$ cat src/rtl/key_pkg.sv
// key_pkg: shared FSM state type, default parameters and counter-width helper for key conditioning.
package key_pkg;

   typedef enum logic [1:0] {
      IDLE,
      PRESS_WAIT,
      HELD,
      REL_WAIT
   } key_state_t;

   localparam int DEF_NUM_KEYS       = 2;
   localparam int DEF_TICK_DIV       = 1024;
   localparam int DEF_DEBOUNCE_TICKS = 16;
   localparam int DEF_LONG_TICKS     = 512;
   localparam int DEF_REPEAT_TICKS   = 64;
   localparam int DEF_KEY_ACTIVE_LOW = 1;

   // Width able to hold 0..n; never below one bit so a disabled feature still elaborates.
   function automatic int cnt_width(input int n);
      return (n < 1) ? 1 : $clog2(n + 1);
   endfunction

endpackage

$ cat src/rtl/key_channel.sv
// key_channel: synchroniser, debounce/hold/repeat FSM and registered event pulses for one key.
module key_channel
   import key_pkg::*;
#(
   parameter int DEBOUNCE_TICKS = DEF_DEBOUNCE_TICKS,
   parameter int LONG_TICKS     = DEF_LONG_TICKS,
   parameter int REPEAT_TICKS   = DEF_REPEAT_TICKS,
   parameter int KEY_ACTIVE_LOW = DEF_KEY_ACTIVE_LOW
) (
   input  logic clock,
   input  logic reset,
   input  logic tick,
   input  logic key_in,
   output logic level,
   output logic down,
   output logic up,
   output logic rep
);

   localparam int DW = cnt_width(DEBOUNCE_TICKS);
   localparam int HW = cnt_width(LONG_TICKS);
   localparam int RW = cnt_width(REPEAT_TICKS);
   localparam logic [DW-1:0] D_LAST = DW'(DEBOUNCE_TICKS - 1);
   localparam logic [HW-1:0] H_MAX  = HW'(LONG_TICKS);
   localparam logic [HW-1:0] H_PRE  = HW'(LONG_TICKS - 1);
   localparam logic [RW-1:0] R_LAST = RW'(REPEAT_TICKS - 1);
   localparam logic          REL    = (KEY_ACTIVE_LOW != 0);

   logic [1:0]    sync;
   logic          p;
   key_state_t    state, state_n;
   logic [DW-1:0] dcnt, dcnt_n;
   logic [HW-1:0] hcnt, hcnt_n;
   logic [RW-1:0] rcnt, rcnt_n;
   logic          level_n, down_n, up_n, rep_n;

   assign p = REL ? ~sync[1] : sync[1];

   always_ff @(posedge clock) begin
      if (!reset) begin
         sync  <= {2{REL}};
         state <= IDLE;
         dcnt  <= '0;
         hcnt  <= '0;
         rcnt  <= '0;
         level <= 1'b0;
         down  <= 1'b0;
         up    <= 1'b0;
         rep   <= 1'b0;
      end else begin
         sync  <= {sync[0], key_in};
         state <= state_n;
         dcnt  <= dcnt_n;
         hcnt  <= hcnt_n;
         rcnt  <= rcnt_n;
         level <= level_n;
         down  <= down_n;
         up    <= up_n;
         rep   <= rep_n;
      end
   end

   always_comb begin
      state_n = state;
      case (state)
         IDLE:       state_n = p ? PRESS_WAIT : IDLE;
         PRESS_WAIT: state_n = !p ? IDLE : (tick && dcnt == D_LAST) ? HELD : PRESS_WAIT;
         HELD:       state_n = !p ? REL_WAIT : HELD;
         REL_WAIT:   state_n = p ? HELD : (tick && dcnt == D_LAST) ? IDLE : REL_WAIT;
         default:    state_n = IDLE;
      endcase
   end

   // A p==1 cycle in REL_WAIT leaves hcnt/rcnt untouched so release glitches keep the repeat cadence.
   always_comb begin
      dcnt_n  = dcnt;
      hcnt_n  = hcnt;
      rcnt_n  = rcnt;
      level_n = level;
      down_n  = 1'b0;
      up_n    = 1'b0;
      rep_n   = 1'b0;
      case (state)
         IDLE: dcnt_n = '0;
         PRESS_WAIT: begin
            if (!p) begin
               dcnt_n = '0;
            end else if (tick && dcnt == D_LAST) begin
               dcnt_n  = '0;
               hcnt_n  = '0;
               rcnt_n  = '0;
               level_n = 1'b1;
               down_n  = 1'b1;
            end else if (tick) begin
               dcnt_n = dcnt + 1'b1;
            end
         end
         HELD: begin
            if (!p) begin
               dcnt_n = '0;
            end else if (tick && hcnt != H_MAX) begin
               hcnt_n = hcnt + 1'b1;
               if (hcnt == H_PRE && REPEAT_TICKS != 0) begin
                  rep_n  = 1'b1;
                  rcnt_n = '0;
               end
            end else if (tick && REPEAT_TICKS != 0) begin
               rep_n  = (rcnt == R_LAST);
               rcnt_n = (rcnt == R_LAST) ? '0 : rcnt + 1'b1;
            end
         end
         REL_WAIT: begin
            if (!p && tick && dcnt == D_LAST) begin
               dcnt_n  = '0;
               level_n = 1'b0;
               up_n    = 1'b1;
            end else if (!p && tick) begin
               dcnt_n = dcnt + 1'b1;
            end
         end
         default: dcnt_n = '0;
      endcase
   end

endmodule

$ cat src/rtl/key_conditioner.sv
// key_conditioner: shared debounce prescaler feeding one independent conditioning channel per key.
module key_conditioner
   import key_pkg::*;
#(
   parameter int NUM_KEYS       = DEF_NUM_KEYS,
   parameter int TICK_DIV       = DEF_TICK_DIV,
   parameter int DEBOUNCE_TICKS = DEF_DEBOUNCE_TICKS,
   parameter int LONG_TICKS     = DEF_LONG_TICKS,
   parameter int REPEAT_TICKS   = DEF_REPEAT_TICKS,
   parameter int KEY_ACTIVE_LOW = DEF_KEY_ACTIVE_LOW
) (
   input  logic                clock,
   input  logic                reset,
   input  logic [NUM_KEYS-1:0] key_in,
   output logic [NUM_KEYS-1:0] key_level,
   output logic [NUM_KEYS-1:0] key_down,
   output logic [NUM_KEYS-1:0] key_up,
   output logic [NUM_KEYS-1:0] key_repeat
);

   localparam int TW = $clog2(TICK_DIV);
   localparam logic [TW-1:0] T_LAST = TW'(TICK_DIV - 1);

   logic [TW-1:0] pcnt;
   logic          tick;

   assign tick = (pcnt == T_LAST);

   always_ff @(posedge clock) begin
      if (!reset) pcnt <= '0;
      else        pcnt <= tick ? '0 : pcnt + 1'b1;
   end

   for (genvar k = 0; k < NUM_KEYS; k++) begin : g_ch
      key_channel #(
         .DEBOUNCE_TICKS(DEBOUNCE_TICKS),
         .LONG_TICKS    (LONG_TICKS),
         .REPEAT_TICKS  (REPEAT_TICKS),
         .KEY_ACTIVE_LOW(KEY_ACTIVE_LOW)
      ) u_ch (
         .clock (clock),
         .reset (reset),
         .tick  (tick),
         .key_in(key_in[k]),
         .level (key_level[k]),
         .down  (key_down[k]),
         .up    (key_up[k]),
         .rep   (key_repeat[k])
      );
   end

endmodule

$ cat config.mk
export PLATFORM = ihp-sg13g2
export DESIGN_NAME = key_conditioner
export DESIGN_NICKNAME = d
export VERILOG_FILES = /design/src/rtl/key_pkg.sv /design/src/rtl/key_channel.sv /design/src/rtl/key_conditioner.sv
export SDC_FILE = /design/constraint.sdc
export NUM_CORES = 1
export LEC_CHECK = 0
export ABC_AREA = 1
export BUFFER_PORTS_ARGS = -buffer_cell sg13g2_buf_2
export CORE_AREA = 35 35 158 161
export DETAILED_ROUTE_END_ITERATION = 8
export DIE_AREA = 0 0 193 196
export GPL_ROUTABILITY_DRIVEN = 0
export MAX_ROUTING_LAYER = Metal4
export SLEW_MARGIN = 15
export SYNTH_ARGS = -nofsm -noshare
export SYNTH_HDL_FRONTEND = slang
export SYNTH_HIERARCHICAL = 1
export SYNTH_SLANG_ARGS = --single-unit
$ cat constraint.sdc
create_clock -name clock -period 2.3 [get_ports clock]
set_clock_uncertainty 0.15 [all_clocks]
set_input_delay 0.46 -clock clock [delete_from_list [all_inputs] [get_ports clock]]
set_output_delay 0.46 -clock clock [all_outputs]
set_load 0.01 [all_outputs]
==> impl_metrics.yaml, run 1 <==
synth:
  synth_comb_area_leader: "simple AND/OR/NAND/NOR gates"
  synth_cell_type_count: 27
  yosys.area_share.simple: 0.336
  syn_inst: 443
  synth_compound_area_frac: 0.0544
  synth_xor_area_frac: 0.0110
  synth.cell_area_um2: 6610
  ys_warn_count: 5
  synth-seq-cells: 70
  synth_mux_area_frac: 0
  avgSynthCellArea_um2: 14.9
  yosysSeqAreaShare: 0.519
clock_network:
  clock_latency_ns: 0.34
  cts_resized: 0
  cts-buffers-inserted: 17
  cts_num_sinks: 70
  cts_buffer_depth: 2
  cts_tree: "done"
  path_clk_slew_ns: 0.04
  clock_tree.root_cell: "buf_4"
  cts_hold_buf: 0
  ctsHtreeMaxLevel: 4
drt:
  firstDrtPassIters: 4
  drtIter0Drc: 125
  wl_um: 9480
  vias: 2910
  drc_errors: 0
  antenna_left: 0
  wl_per_cell_um: 16.9
  viasPerCell: 5.19
sta:
  slew_headroom: 0.905
  rsz0062_at_grt: "false"
  finalCritPeriodShare: 0.914
  drv_fanout: 1
  hold_violations: 0
  slew_viol_final: 0
  hold_slack_ns: 0.114
  period_needed_ns: 2.10
  tightest_slew_ns: 0.238
  setup_tns_ns: 0
  fmax_mhz: 475
  finalSetupViolCount: 0
critical_path:
  criticalPathCategory: "reg2reg"
  crit_arrival_ns: 2.16
  crit_fanout: 5
  required_ns: 2.36
  end_kind: "flip-flop"
  start_kind: "flip-flop"
layout:
  fin_area_um2: 7710
  stdcell_count: 561
  drive_above_1_share: 0.125
  antenna_cells: 0
  fin_nets: 557
  areaGrowthSynthToFinish_pct: 16.7
pwr:
  leakagePower_nw: 472
  switchingPower_mw: 0.386
  vdd_drop_max_mv: 9.10
  clockPowerShare: 0.345
  comb_power_share: 0.015
  power.share.switching: 0.150
  seqPwrFrac: 0.640
  p_int_mw: 2.20
  power.density_nw_per_um2: 335
placement:
  placed_cells: 531
  io_buffers: 11
  hpwl_um: 7170
  placedInstanceArea_um2: 7230
die:
  die-area_um2: 37800
  coreArea_um2: 14900
  start_util: 0.445
  row_count: 32
  die_w_um: 193
  io_pins: 12
  tap_cells: 0
  die_h_um: 196
outcome:
  violations: "max-fanout violations"
  status: "finished, violations left"
global_route:
  first_global_vias: 2996
  gr-total-overflow: 0
  grt_pass1_wl_um: 16200
  antenna_found_initial: 0
  grt_use_total: 0.0497
  grt_max_degree: 17
run:
  maxCapViolCount: 0
worst_hold_path:
  hold_path.class: "reg2reg"
-- path summary, 6_finish.rpt --
check                                  startpoint                           endpoint  slack, ns  cells past startpoint
setup / recovery               pcnt[0]$_SDFF_PP0_  g_ch[1].u_ch/hcnt[5]$_SDFFE_PN0P_       0.20                     14
hold reg to reg   g_ch[1].u_ch/sync[0]$_SDFF_PN1_    g_ch[1].u_ch/sync[1]$_SDFF_PN1_       0.11                      1
hold / removal    g_ch[1].u_ch/sync[0]$_SDFF_PN1_    g_ch[1].u_ch/sync[1]$_SDFF_PN1_       0.11                      1
setup reg to reg               pcnt[0]$_SDFF_PP0_  g_ch[1].u_ch/hcnt[5]$_SDFFE_PN0P_       0.20                     14
-- stage by stage --
stage / setup slack (ns) / power, mW / util
3_3_place_gp: 0.264 / 1.71 / 0.487
3_5_place_dp: 0.146 / 1.71 / 0.487
5_1_grt: 0.0441 / 2.67 / 0.519
4_1_cts: 0.134 / 2.60 / 0.517
2_1_floorplan: 0.187 / 1.70 / -
6_report: 0.197 / 2.58 / 0.519
-- registers in the layout (all words and copies together), names as in the netlist --
register	cells
g_ch.u_ch/dcnt	10
g_ch.u_ch/down	2
g_ch.u_ch/rcnt	14
g_ch.u_ch/up	2
g_ch.u_ch/state	4
g_ch.u_ch/sync	4
g_ch.u_ch/rep	2
g_ch.u_ch/hcnt	20
pcnt	10
g_ch.u_ch/level	2
-- cells in the mapped netlist --
master / count / area (um2)
a21oi_1: 23 / 209
a221oi_1: 2 / 29.0
a22oi_1: 2 / 21.7
and2_1: 2 / 18.1
and3_1: 1 / 12.7
buf_1: 1 / 7.26
buf_2: 1 / 9.07
buf_8: 2 / 47.2
dfrbpq_1: 70 / 3430
inv_1: 69 / 376
inv_2: 3 / 21.8
inv_4: 4 / 43.5
nand2_1: 52 / 377
nand2_2: 15 / 163
nand2b_1: 6 / 54.4
nand3_1: 31 / 281
nand3b_1: 4 / 50.8
nand4_1: 2 / 21.8
nor2_1: 60 / 435
nor2_2: 2 / 21.8
nor2b_1: 11 / 99.8
nor3_1: 37 / 336
nor3_2: 16 / 261
nor4_1: 8 / 87.1
o21ai_1: 11 / 99.8
tiehi: 3 / 21.8
xnor2_1: 5 / 72.6
-- cell usage in the layout, fill, tap and decap left out, drive strengths merged --
master   n
buf     45
nand2   67
xnor2    5
nor4     8
and2     2
a21oi   23
and3     1
nand3   31
nand3b   4
nor2b   11
nand4    2
a22oi    2
inv     86
o21ai   11
tiehi   70
dfrbpq  70
nor3    53
nand2b   6
a221oi   2
nor2    62
-- critical path, stage by stage (launching register included) --
cell      delay (ns)
dfrbpq_1        0.21
nand3_1         0.18
nor3_2          0.14
nand4_1         0.13
buf_2           0.11
nor3_2          0.12
inv_1           0.06
nor3_2          0.15
nand2_2         0.10
o21ai_1         0.08
nand2_2         0.14
buf_1           0.16
nor3_2          0.10
nor2_1          0.05
nor3_1          0.08
-- area by class of cell --
type / count / area [um2]
Clock inverter: 10 / 54.4
Fill cell: 871 / 7150
Timing Repair Buffer: 28 / 232
Tie cell: 70 / 508
Multi-Input combinational cell: 290 / 2650
Sequential cell: 70 / 3430
Clock buffer: 17 / 392
Inverter: 76 / 441
-- power groups by stage --
stage | Combinational [mW] | Sequential, mW | Clock (mW)
floorplan | 0.0287 | 1.67 | 0
global placement | 0.0384 | 1.67 | 0
detailed placement | 0.0385 | 1.67 | 0
CTS | 0.0387 | 1.65 | 0.911
global route | 0.0467 | 1.65 | 0.970
finish | 0.0399 | 1.65 | 0.890
-- cells by family after synthesis --
| family | count (synthesis) |
|---|---|
| DFF | 70 |
| AOI/OAI and AO/OA | 38 |
| xor gates and xnor gates | 5 |
| buffers and inverters | 80 |
| other | 3 |
| and+or+nand+nor | 247 |
-- routing by layer --
layer / wire length, um / vias to the layer above / track usage / share of wire
Metal1: - / 1646 / - / -
Metal2: 5140 / 1229 / 0.0852 / 0.54
Metal3: 4180 / 35 / 0.0613 / 0.44
Metal4: 156 / 0 / 0 / 0.016
Metal5: 0 / - / - / 0
-- what timing repair did --
item	CTS	global route
endpoints found under the setup margin	0	3
setup buffers	0	3
endpoints found under the hold margin	0	0
(Power assumes the default switching activity.)
==> run 2, diff against run 1 <==
--- a/config.mk
+++ b/config.mk
@@ -6,14 +6,14 @@
 export NUM_CORES = 1
 export LEC_CHECK = 0
 export ABC_AREA = 1
+export ABC_CLOCK_PERIOD_IN_PS = 2300
 export BUFFER_PORTS_ARGS = -buffer_cell sg13g2_buf_2
-export CORE_AREA = 35 35 158 161
+export CORE_AREA = 18 18 145 148
 export DETAILED_ROUTE_END_ITERATION = 8
-export DIE_AREA = 0 0 193 196
+export DIE_AREA = 0 0 163 166
 export GPL_ROUTABILITY_DRIVEN = 0
 export MAX_ROUTING_LAYER = Metal4
 export SLEW_MARGIN = 15
 export SYNTH_ARGS = -nofsm -noshare
 export SYNTH_HDL_FRONTEND = slang
-export SYNTH_HIERARCHICAL = 1
 export SYNTH_SLANG_ARGS = --single-unit
==> run 2 against run 1 <==
Effect of this change: the run still ends with max-fanout violations unresolved; global-route usage grew 2.6 points; critical endpoint is now g_ch[0].u_ch.hcnt[4]$_SDFFE_PN0P_; wire length up 6.9%; final cell count rose by 11%; sequential power hardly changed; non-clock buffer count increased by 5; sequential cell count did not move; critical path type unchanged.
==> impl_metrics.yaml, run 2 <==
outcome:
  status: "finished, violations left"
  violations: "max-fanout violations"
synth:
  syn_inst: 518
  synth_xor_area_frac: 0.0102
  synth-seq-cells: 70
  synthTopCellsByCount: "nor2_1 (83), nand2_1 (76), dfrbpq_1 (70)"
  synth_most_common_cell: "nor2_1"
  synth_compound_area_frac: 0.0738
  synth-main-ff-cell: "dfrbpq_1"
  synth_area_leader_cell: "dfrbpq_1"
  yosys.area_share.simple: 0.354
  synth.cell_area_um2: 7130
  yosysSeqAreaShare: 0.481
  synthTopCellsByArea: "dfrbpq_1 (48%), nor2_1 (8.5%), nand2_1 (7.7%), nand3_1 (6.5%), inv_1 (4.8%)"
  yosysTopAreaCellShare: 0.481
  avgSynthCellArea_um2: 13.8
  synth_comb_area_leader: "simple AND/OR/NAND/NOR gates"
  ys_warn_count: 1
  synth_cell_type_count: 28
  synth_mux_area_frac: 0
drt:
  dr_wl_metal3_um: 4450
  firstDrtPassIters: 4
  drtIter0Drc: 143
  wl_metal2_um: 5560
  drc_errors: 0
  dr_wl_metal4_um: 120
  vias: 3226
  wl_um: 10100
  viasPerCell: 5.17
  wl_per_cell_um: 16.2
  antenna_left: 0
pwr:
  vdd_drop_max_mv: 3.99
  leakagePower_nw: 538
  power.density_nw_per_um2: 319
  power_mw: 2.60
critical_path:
  start_kind: "flip-flop"
  cp_slowest_cell: "o21ai_1"
  crit_chain: "nand3_1 > nor3_2 > nand4_1 > nor3_2 > buf_8 > nand2_2 > o21ai_1 > buf_1 > nand3_1 > nand2_1 > nor2_1"
  r2r_setup_slack_ns: 0.32
  path_delay_family: "simple AND/OR/NAND/NOR gates"
  ff2ff_path_depth: 11
  path_buf_inv: 2
  r2r_end: "g_ch[0].u_ch.hcnt[4]$_SDFFE_PN0P_"
  crit_fanout: 8
  crit_arrival_ns: 2.05
  end_kind: "flip-flop"
  reg2reg_from: "pcnt[0]$_SDFF_PP0_"
  criticalPathCategory: "reg2reg"
  critPathMaxStageDelay_ns: 0.24
  required_ns: 2.37
global_route:
  first_global_vias: 3369
  gr-total-overflow: 0
  grt_use_total: 0.0760
  antenna_found_initial: 0
  grt_pass1_wl_um: 17900
  grt_max_degree: 17
sta:
  rsz0062_at_grt: "false"
  finalSetupViolCount: 0
  finalCritPeriodShare: 0.860
  drv_fanout: 1
  hold_violations: 0
  slew_headroom: 0.871
  tightest_slew_ns: 0.323
  fin_ws_ns: 0.321
  slew_viol_final: 0
  setup_tns_ns: 0
  fmax_mhz: 505
  period_needed_ns: 1.98
clock_network:
  clock_latency_ns: 0.33
  cts_buffer_depth: 2
  ctsHtreeMaxLevel: 4
  cts_hold_buf: 0
  clock_tree.root_cell: "buf_4"
  cts_tree: "done"
  cts_num_sinks: 70
  cts-buffers-inserted: 17
  path_clk_slew_ns: 0.03
die:
  die-area_um2: 27100
  coreArea_um2: 16300
  die_h_um: 166
  start_util: 0.438
  die_w_um: 163
  tap_cells: 0
  row_count: 34
  io_pins: 12
layout:
  regMostFlops: "g_ch.u_ch.hcnt"
  reg_top3: "g_ch.u_ch.hcnt (20), g_ch.u_ch.rcnt (14)"
  stdcell_count: 624
  layout_commonest_cell: "nor2_1"
  areaGrowthSynthToFinish_pct: 14.3
  largest_reg_flops: 20
  antenna_cells: 0
  fin_nets: 620
  layout_common_cells: "nor2_1 (83), nand2_1 (76), inv_1 (73)"
  drive_above_1_share: 0.0978
  fin_area_um2: 8140
worst_hold_path:
  hold_path.class: "reg2reg"
  hp-start: "g_ch[0].u_ch.sync[0]$_SDFF_PN1_"
  worstHoldPathCells: 1
  min_to: "g_ch[0].u_ch.sync[1]$_SDFF_PN1_"
run:
  maxCapViolCount: 0
placement:
  preCtsSetupSlack_ns: 0.202
  io_buffers: 11
  hpwl_um: 7770
  placed_cells: 596
  placedInstanceArea_um2: 7670
## run 2: cells by family after synthesis
logic type	Yosys count
DFF	70
AOI/OAI and AO/OA	56
buffers and inverters	89
and+or+nand+nor	297
other	1
xor gates and xnor gates	5
## run 2: power by group
part | switching (mW) | internal (mW) | total [mW]
clock | 0.334 | 0.537 | 0.872
sequential | 0.00740 | 1.66 | 1.66
combinational | 0.0432 | 0.0169 | 0.0602
## run 2: how the worst max path moves through the flow
stage,start,end,depth (start not counted)
after floorplan,pcnt[0]$_SDFF_PP0_,g_ch[1].u_ch.rcnt[1]$_SDFFE_PN0P_,11
after global placement,pcnt[0]$_SDFF_PP0_,g_ch[0].u_ch.hcnt[4]$_SDFFE_PN0P_,10
after detailed placement,pcnt[0]$_SDFF_PP0_,g_ch[0].u_ch.hcnt[4]$_SDFFE_PN0P_,10
after CTS,pcnt[0]$_SDFF_PP0_,g_ch[0].u_ch.hcnt[4]$_SDFFE_PN0P_,10
after global routing,pcnt[0]$_SDFF_PP0_,g_ch[0].u_ch.hcnt[2]$_SDFFE_PN0P_,11
final,pcnt[0]$_SDFF_PP0_,g_ch[0].u_ch.hcnt[4]$_SDFFE_PN0P_,11
## run 2: repair_timing
item | in CTS | in global routing
gates resized for setup | 0 | 0
endpoints found under the setup margin | 0 | 13
setup buffers | 0 | 1
## run 2: layer usage
layer	vias up	global-route usage	share of wire
Metal1	1841	-	-
Metal2	1350	0.138	0.55
Metal3	35	0.0871	0.44
Metal4	0	0	0.012
Metal5	-	-	0
## run 2: area by class of cell
cell class	instances	area [um2]
clock buffers	17	392
tie cells	70	508
fillers	962	8140
clock inverters	10	54.4
flip-flops and latches	70	3430
multi-input cells	358	3120
inverters	66	365
repair buffers	33	276
## run 2: stage by stage
stage | hold WS [ns] | util
floorplan | 0.0986 | -
global placement | 0.109 | 0.471
detailed placement | 0.112 | 0.471
CTS | 0.117 | 0.499
global route | 0.106 | 0.500
finish | 0.123 | 0.500
==> run 3, diff against run 2 <==
--- a/config.mk
+++ b/config.mk
@@ -6,7 +6,7 @@
 export NUM_CORES = 1
 export LEC_CHECK = 0
 export ABC_AREA = 1
-export ABC_CLOCK_PERIOD_IN_PS = 2300
+export ABC_CLOCK_PERIOD_IN_PS = 2500
 export BUFFER_PORTS_ARGS = -buffer_cell sg13g2_buf_2
 export CORE_AREA = 18 18 145 148
 export DETAILED_ROUTE_END_ITERATION = 8
==> constraint.sdc (replaced) <==
create_clock -name clock -period 2.5 [get_ports clock]
set_clock_uncertainty 0.15 [all_clocks]
set_input_delay 0.5 -clock clock [delete_from_list [all_inputs] [get_ports clock]]
set_output_delay 0.5 -clock clock [all_outputs]
set_load 0.01 [all_outputs]
==> run 3 against run 2 <==
Effect of this change: the flow still finishes with violations (max-fanout violations); final cell count fell by 0.32%; total power decreased by 7.9%; hold slack lost 0.0056 ns; fmax down 7.1%.
==> impl_metrics.yaml, run 3 (same netlist as run 2, synthesis figures left out) <==
die:
  start_util: 0.438
  coreArea_um2: 16300
  tap_cells: 0
  die-area_um2: 27100
  io_pins: 12
  die_w_um: 163
  row_count: 34
  die_h_um: 166
sta:
  tightest_slew_ns: 0.329
  drv_fanout: 1
  hold_violations: 0
  slew_headroom: 0.869
  setup_tns_ns: 0
  finalSetupViolCount: 0
  rsz0062_at_grt: "false"
  slew_viol_final: 0
  period_needed_ns: 2.13
  finalCritPeriodShare: 0.852
  fmax_mhz: 470
run:
  maxCapViolCount: 0
drt:
  drc_errors: 0
  wl_um: 10600
  vias: 3318
  firstDrtPassIters: 4
  viasPerCell: 5.33
  drtIter0Drc: 145
  wl_per_cell_um: 17.0
  antenna_left: 0
pwr:
  power.density_nw_per_um2: 295
  vdd_drop_max_mv: 3.80
  power_mw: 2.39
  leakagePower_nw: 538
clock_network:
  cts_tree: "done"
  cts_num_sinks: 70
  clock_tree.root_cell: "buf_4"
  cts-buffers-inserted: 17
  ctsHtreeMaxLevel: 4
  cts_hold_buf: 0
  path_clk_slew_ns: 0.03
  cts_buffer_depth: 2
  clock_latency_ns: 0.33
  post-cts-setup-buffers: 0
  cts_resized: 0
critical_path:
  end_kind: "flip-flop"
  crit_fanout: 7
  required_ns: 2.57
  crit_arrival_ns: 2.20
  criticalPathCategory: "reg2reg"
  start_kind: "flip-flop"
layout:
  regMostFlops: "g_ch.u_ch.hcnt"
  largest_reg_flops: 20
  fin_nets: 618
  layout_common_cells: "nor2_1 (83), nand2_1 (76), inv_1 (73)"
  drive_above_1_share: 0.0965
  layout_commonest_cell: "nor2_1"
  reg_top3: "g_ch.u_ch.hcnt (20), g_ch.u_ch.rcnt (14)"
  areaGrowthSynthToFinish_pct: 13.8
  antenna_cells: 0
global_route:
  grt_use_total: 0.0779
  gr-total-overflow: 0
  grt_max_degree: 17
  first_global_vias: 3328
  grt_pass1_wl_um: 18300
  antenna_found_initial: 0
placement:
  hpwl_um: 7850
  io_buffers: 11
outcome:
  violations: "max-fanout violations"
  status: "finished, violations left"
worst_hold_path:
  hold_path.class: "reg2reg"
run 3: through the flow:
stage,area [um2],utilization,cells,hold slack [ns],worst slack [ns]
after CTS,8110,0.498,622,0.118,0.356
after global routing,8110,0.498,622,0.132,0.152
after detailed placement,7670,0.471,595,0.108,0.366
after floorplan,7630,-,587,0.0986,0.887
final,8110,0.498,622,0.117,0.371
after global placement,7670,0.471,595,0.109,0.467
run 3: final cells by class:
type / count / area (um2)
fillers: 966 / 8170
clock buffers: 17 / 392
clock inverters: 10 / 54.4
multi-input cells: 358 / 3120
repair buffers: 31 / 245
flip-flops and latches: 70 / 3430
inverters: 66 / 365
tie cells: 70 / 508
run 3: critical path, stage by stage (launching register included):
cell	delay, ns
dfrbpq_1	0.20
nand3_1	0.15
nor3_2	0.15
nand4_1	0.21
nor3_2	0.20
buf_1	0.22
nand2_2	0.09
o21ai_1	0.24
buf_1	0.21
nand3_1	0.11
nand2_1	0.05
nor2_1	0.03
run 3: worst paths after layout:
kind | from | end | slack [ns] | depth (start not counted)
setup / recovery | pcnt[0]$_SDFF_PP0_ | g_ch[0].u_ch.hcnt[5]$_SDFFE_PN0P_ | 0.37 | 11
hold / removal | g_ch[0].u_ch.sync[0]$_SDFF_PN1_ | g_ch[0].u_ch.sync[1]$_SDFF_PN1_ | 0.12 | 1
setup reg to reg | pcnt[0]$_SDFF_PP0_ | g_ch[0].u_ch.hcnt[5]$_SDFFE_PN0P_ | 0.37 | 11
hold reg to reg | g_ch[0].u_ch.sync[0]$_SDFF_PN1_ | g_ch[0].u_ch.sync[1]$_SDFF_PN1_ | 0.12 | 1
run 3: layer usage:
metal,vias up,global-route usage,wire length [um]
Metal1,1838,-,-
Metal2,1408,0.139,5600
Metal3,72,0.0914,4660
Metal4,0,0,324
Metal5,-,-,0
run 3: report_power, final:
| group | internal [mW] | switching (mW) |
|---|---|---|
| clock network | 0.494 | 0.309 |
| registers | 1.52 | 0.00669 |
| logic | 0.0156 | 0.0406 |
| total | 2.03 | 0.356 |
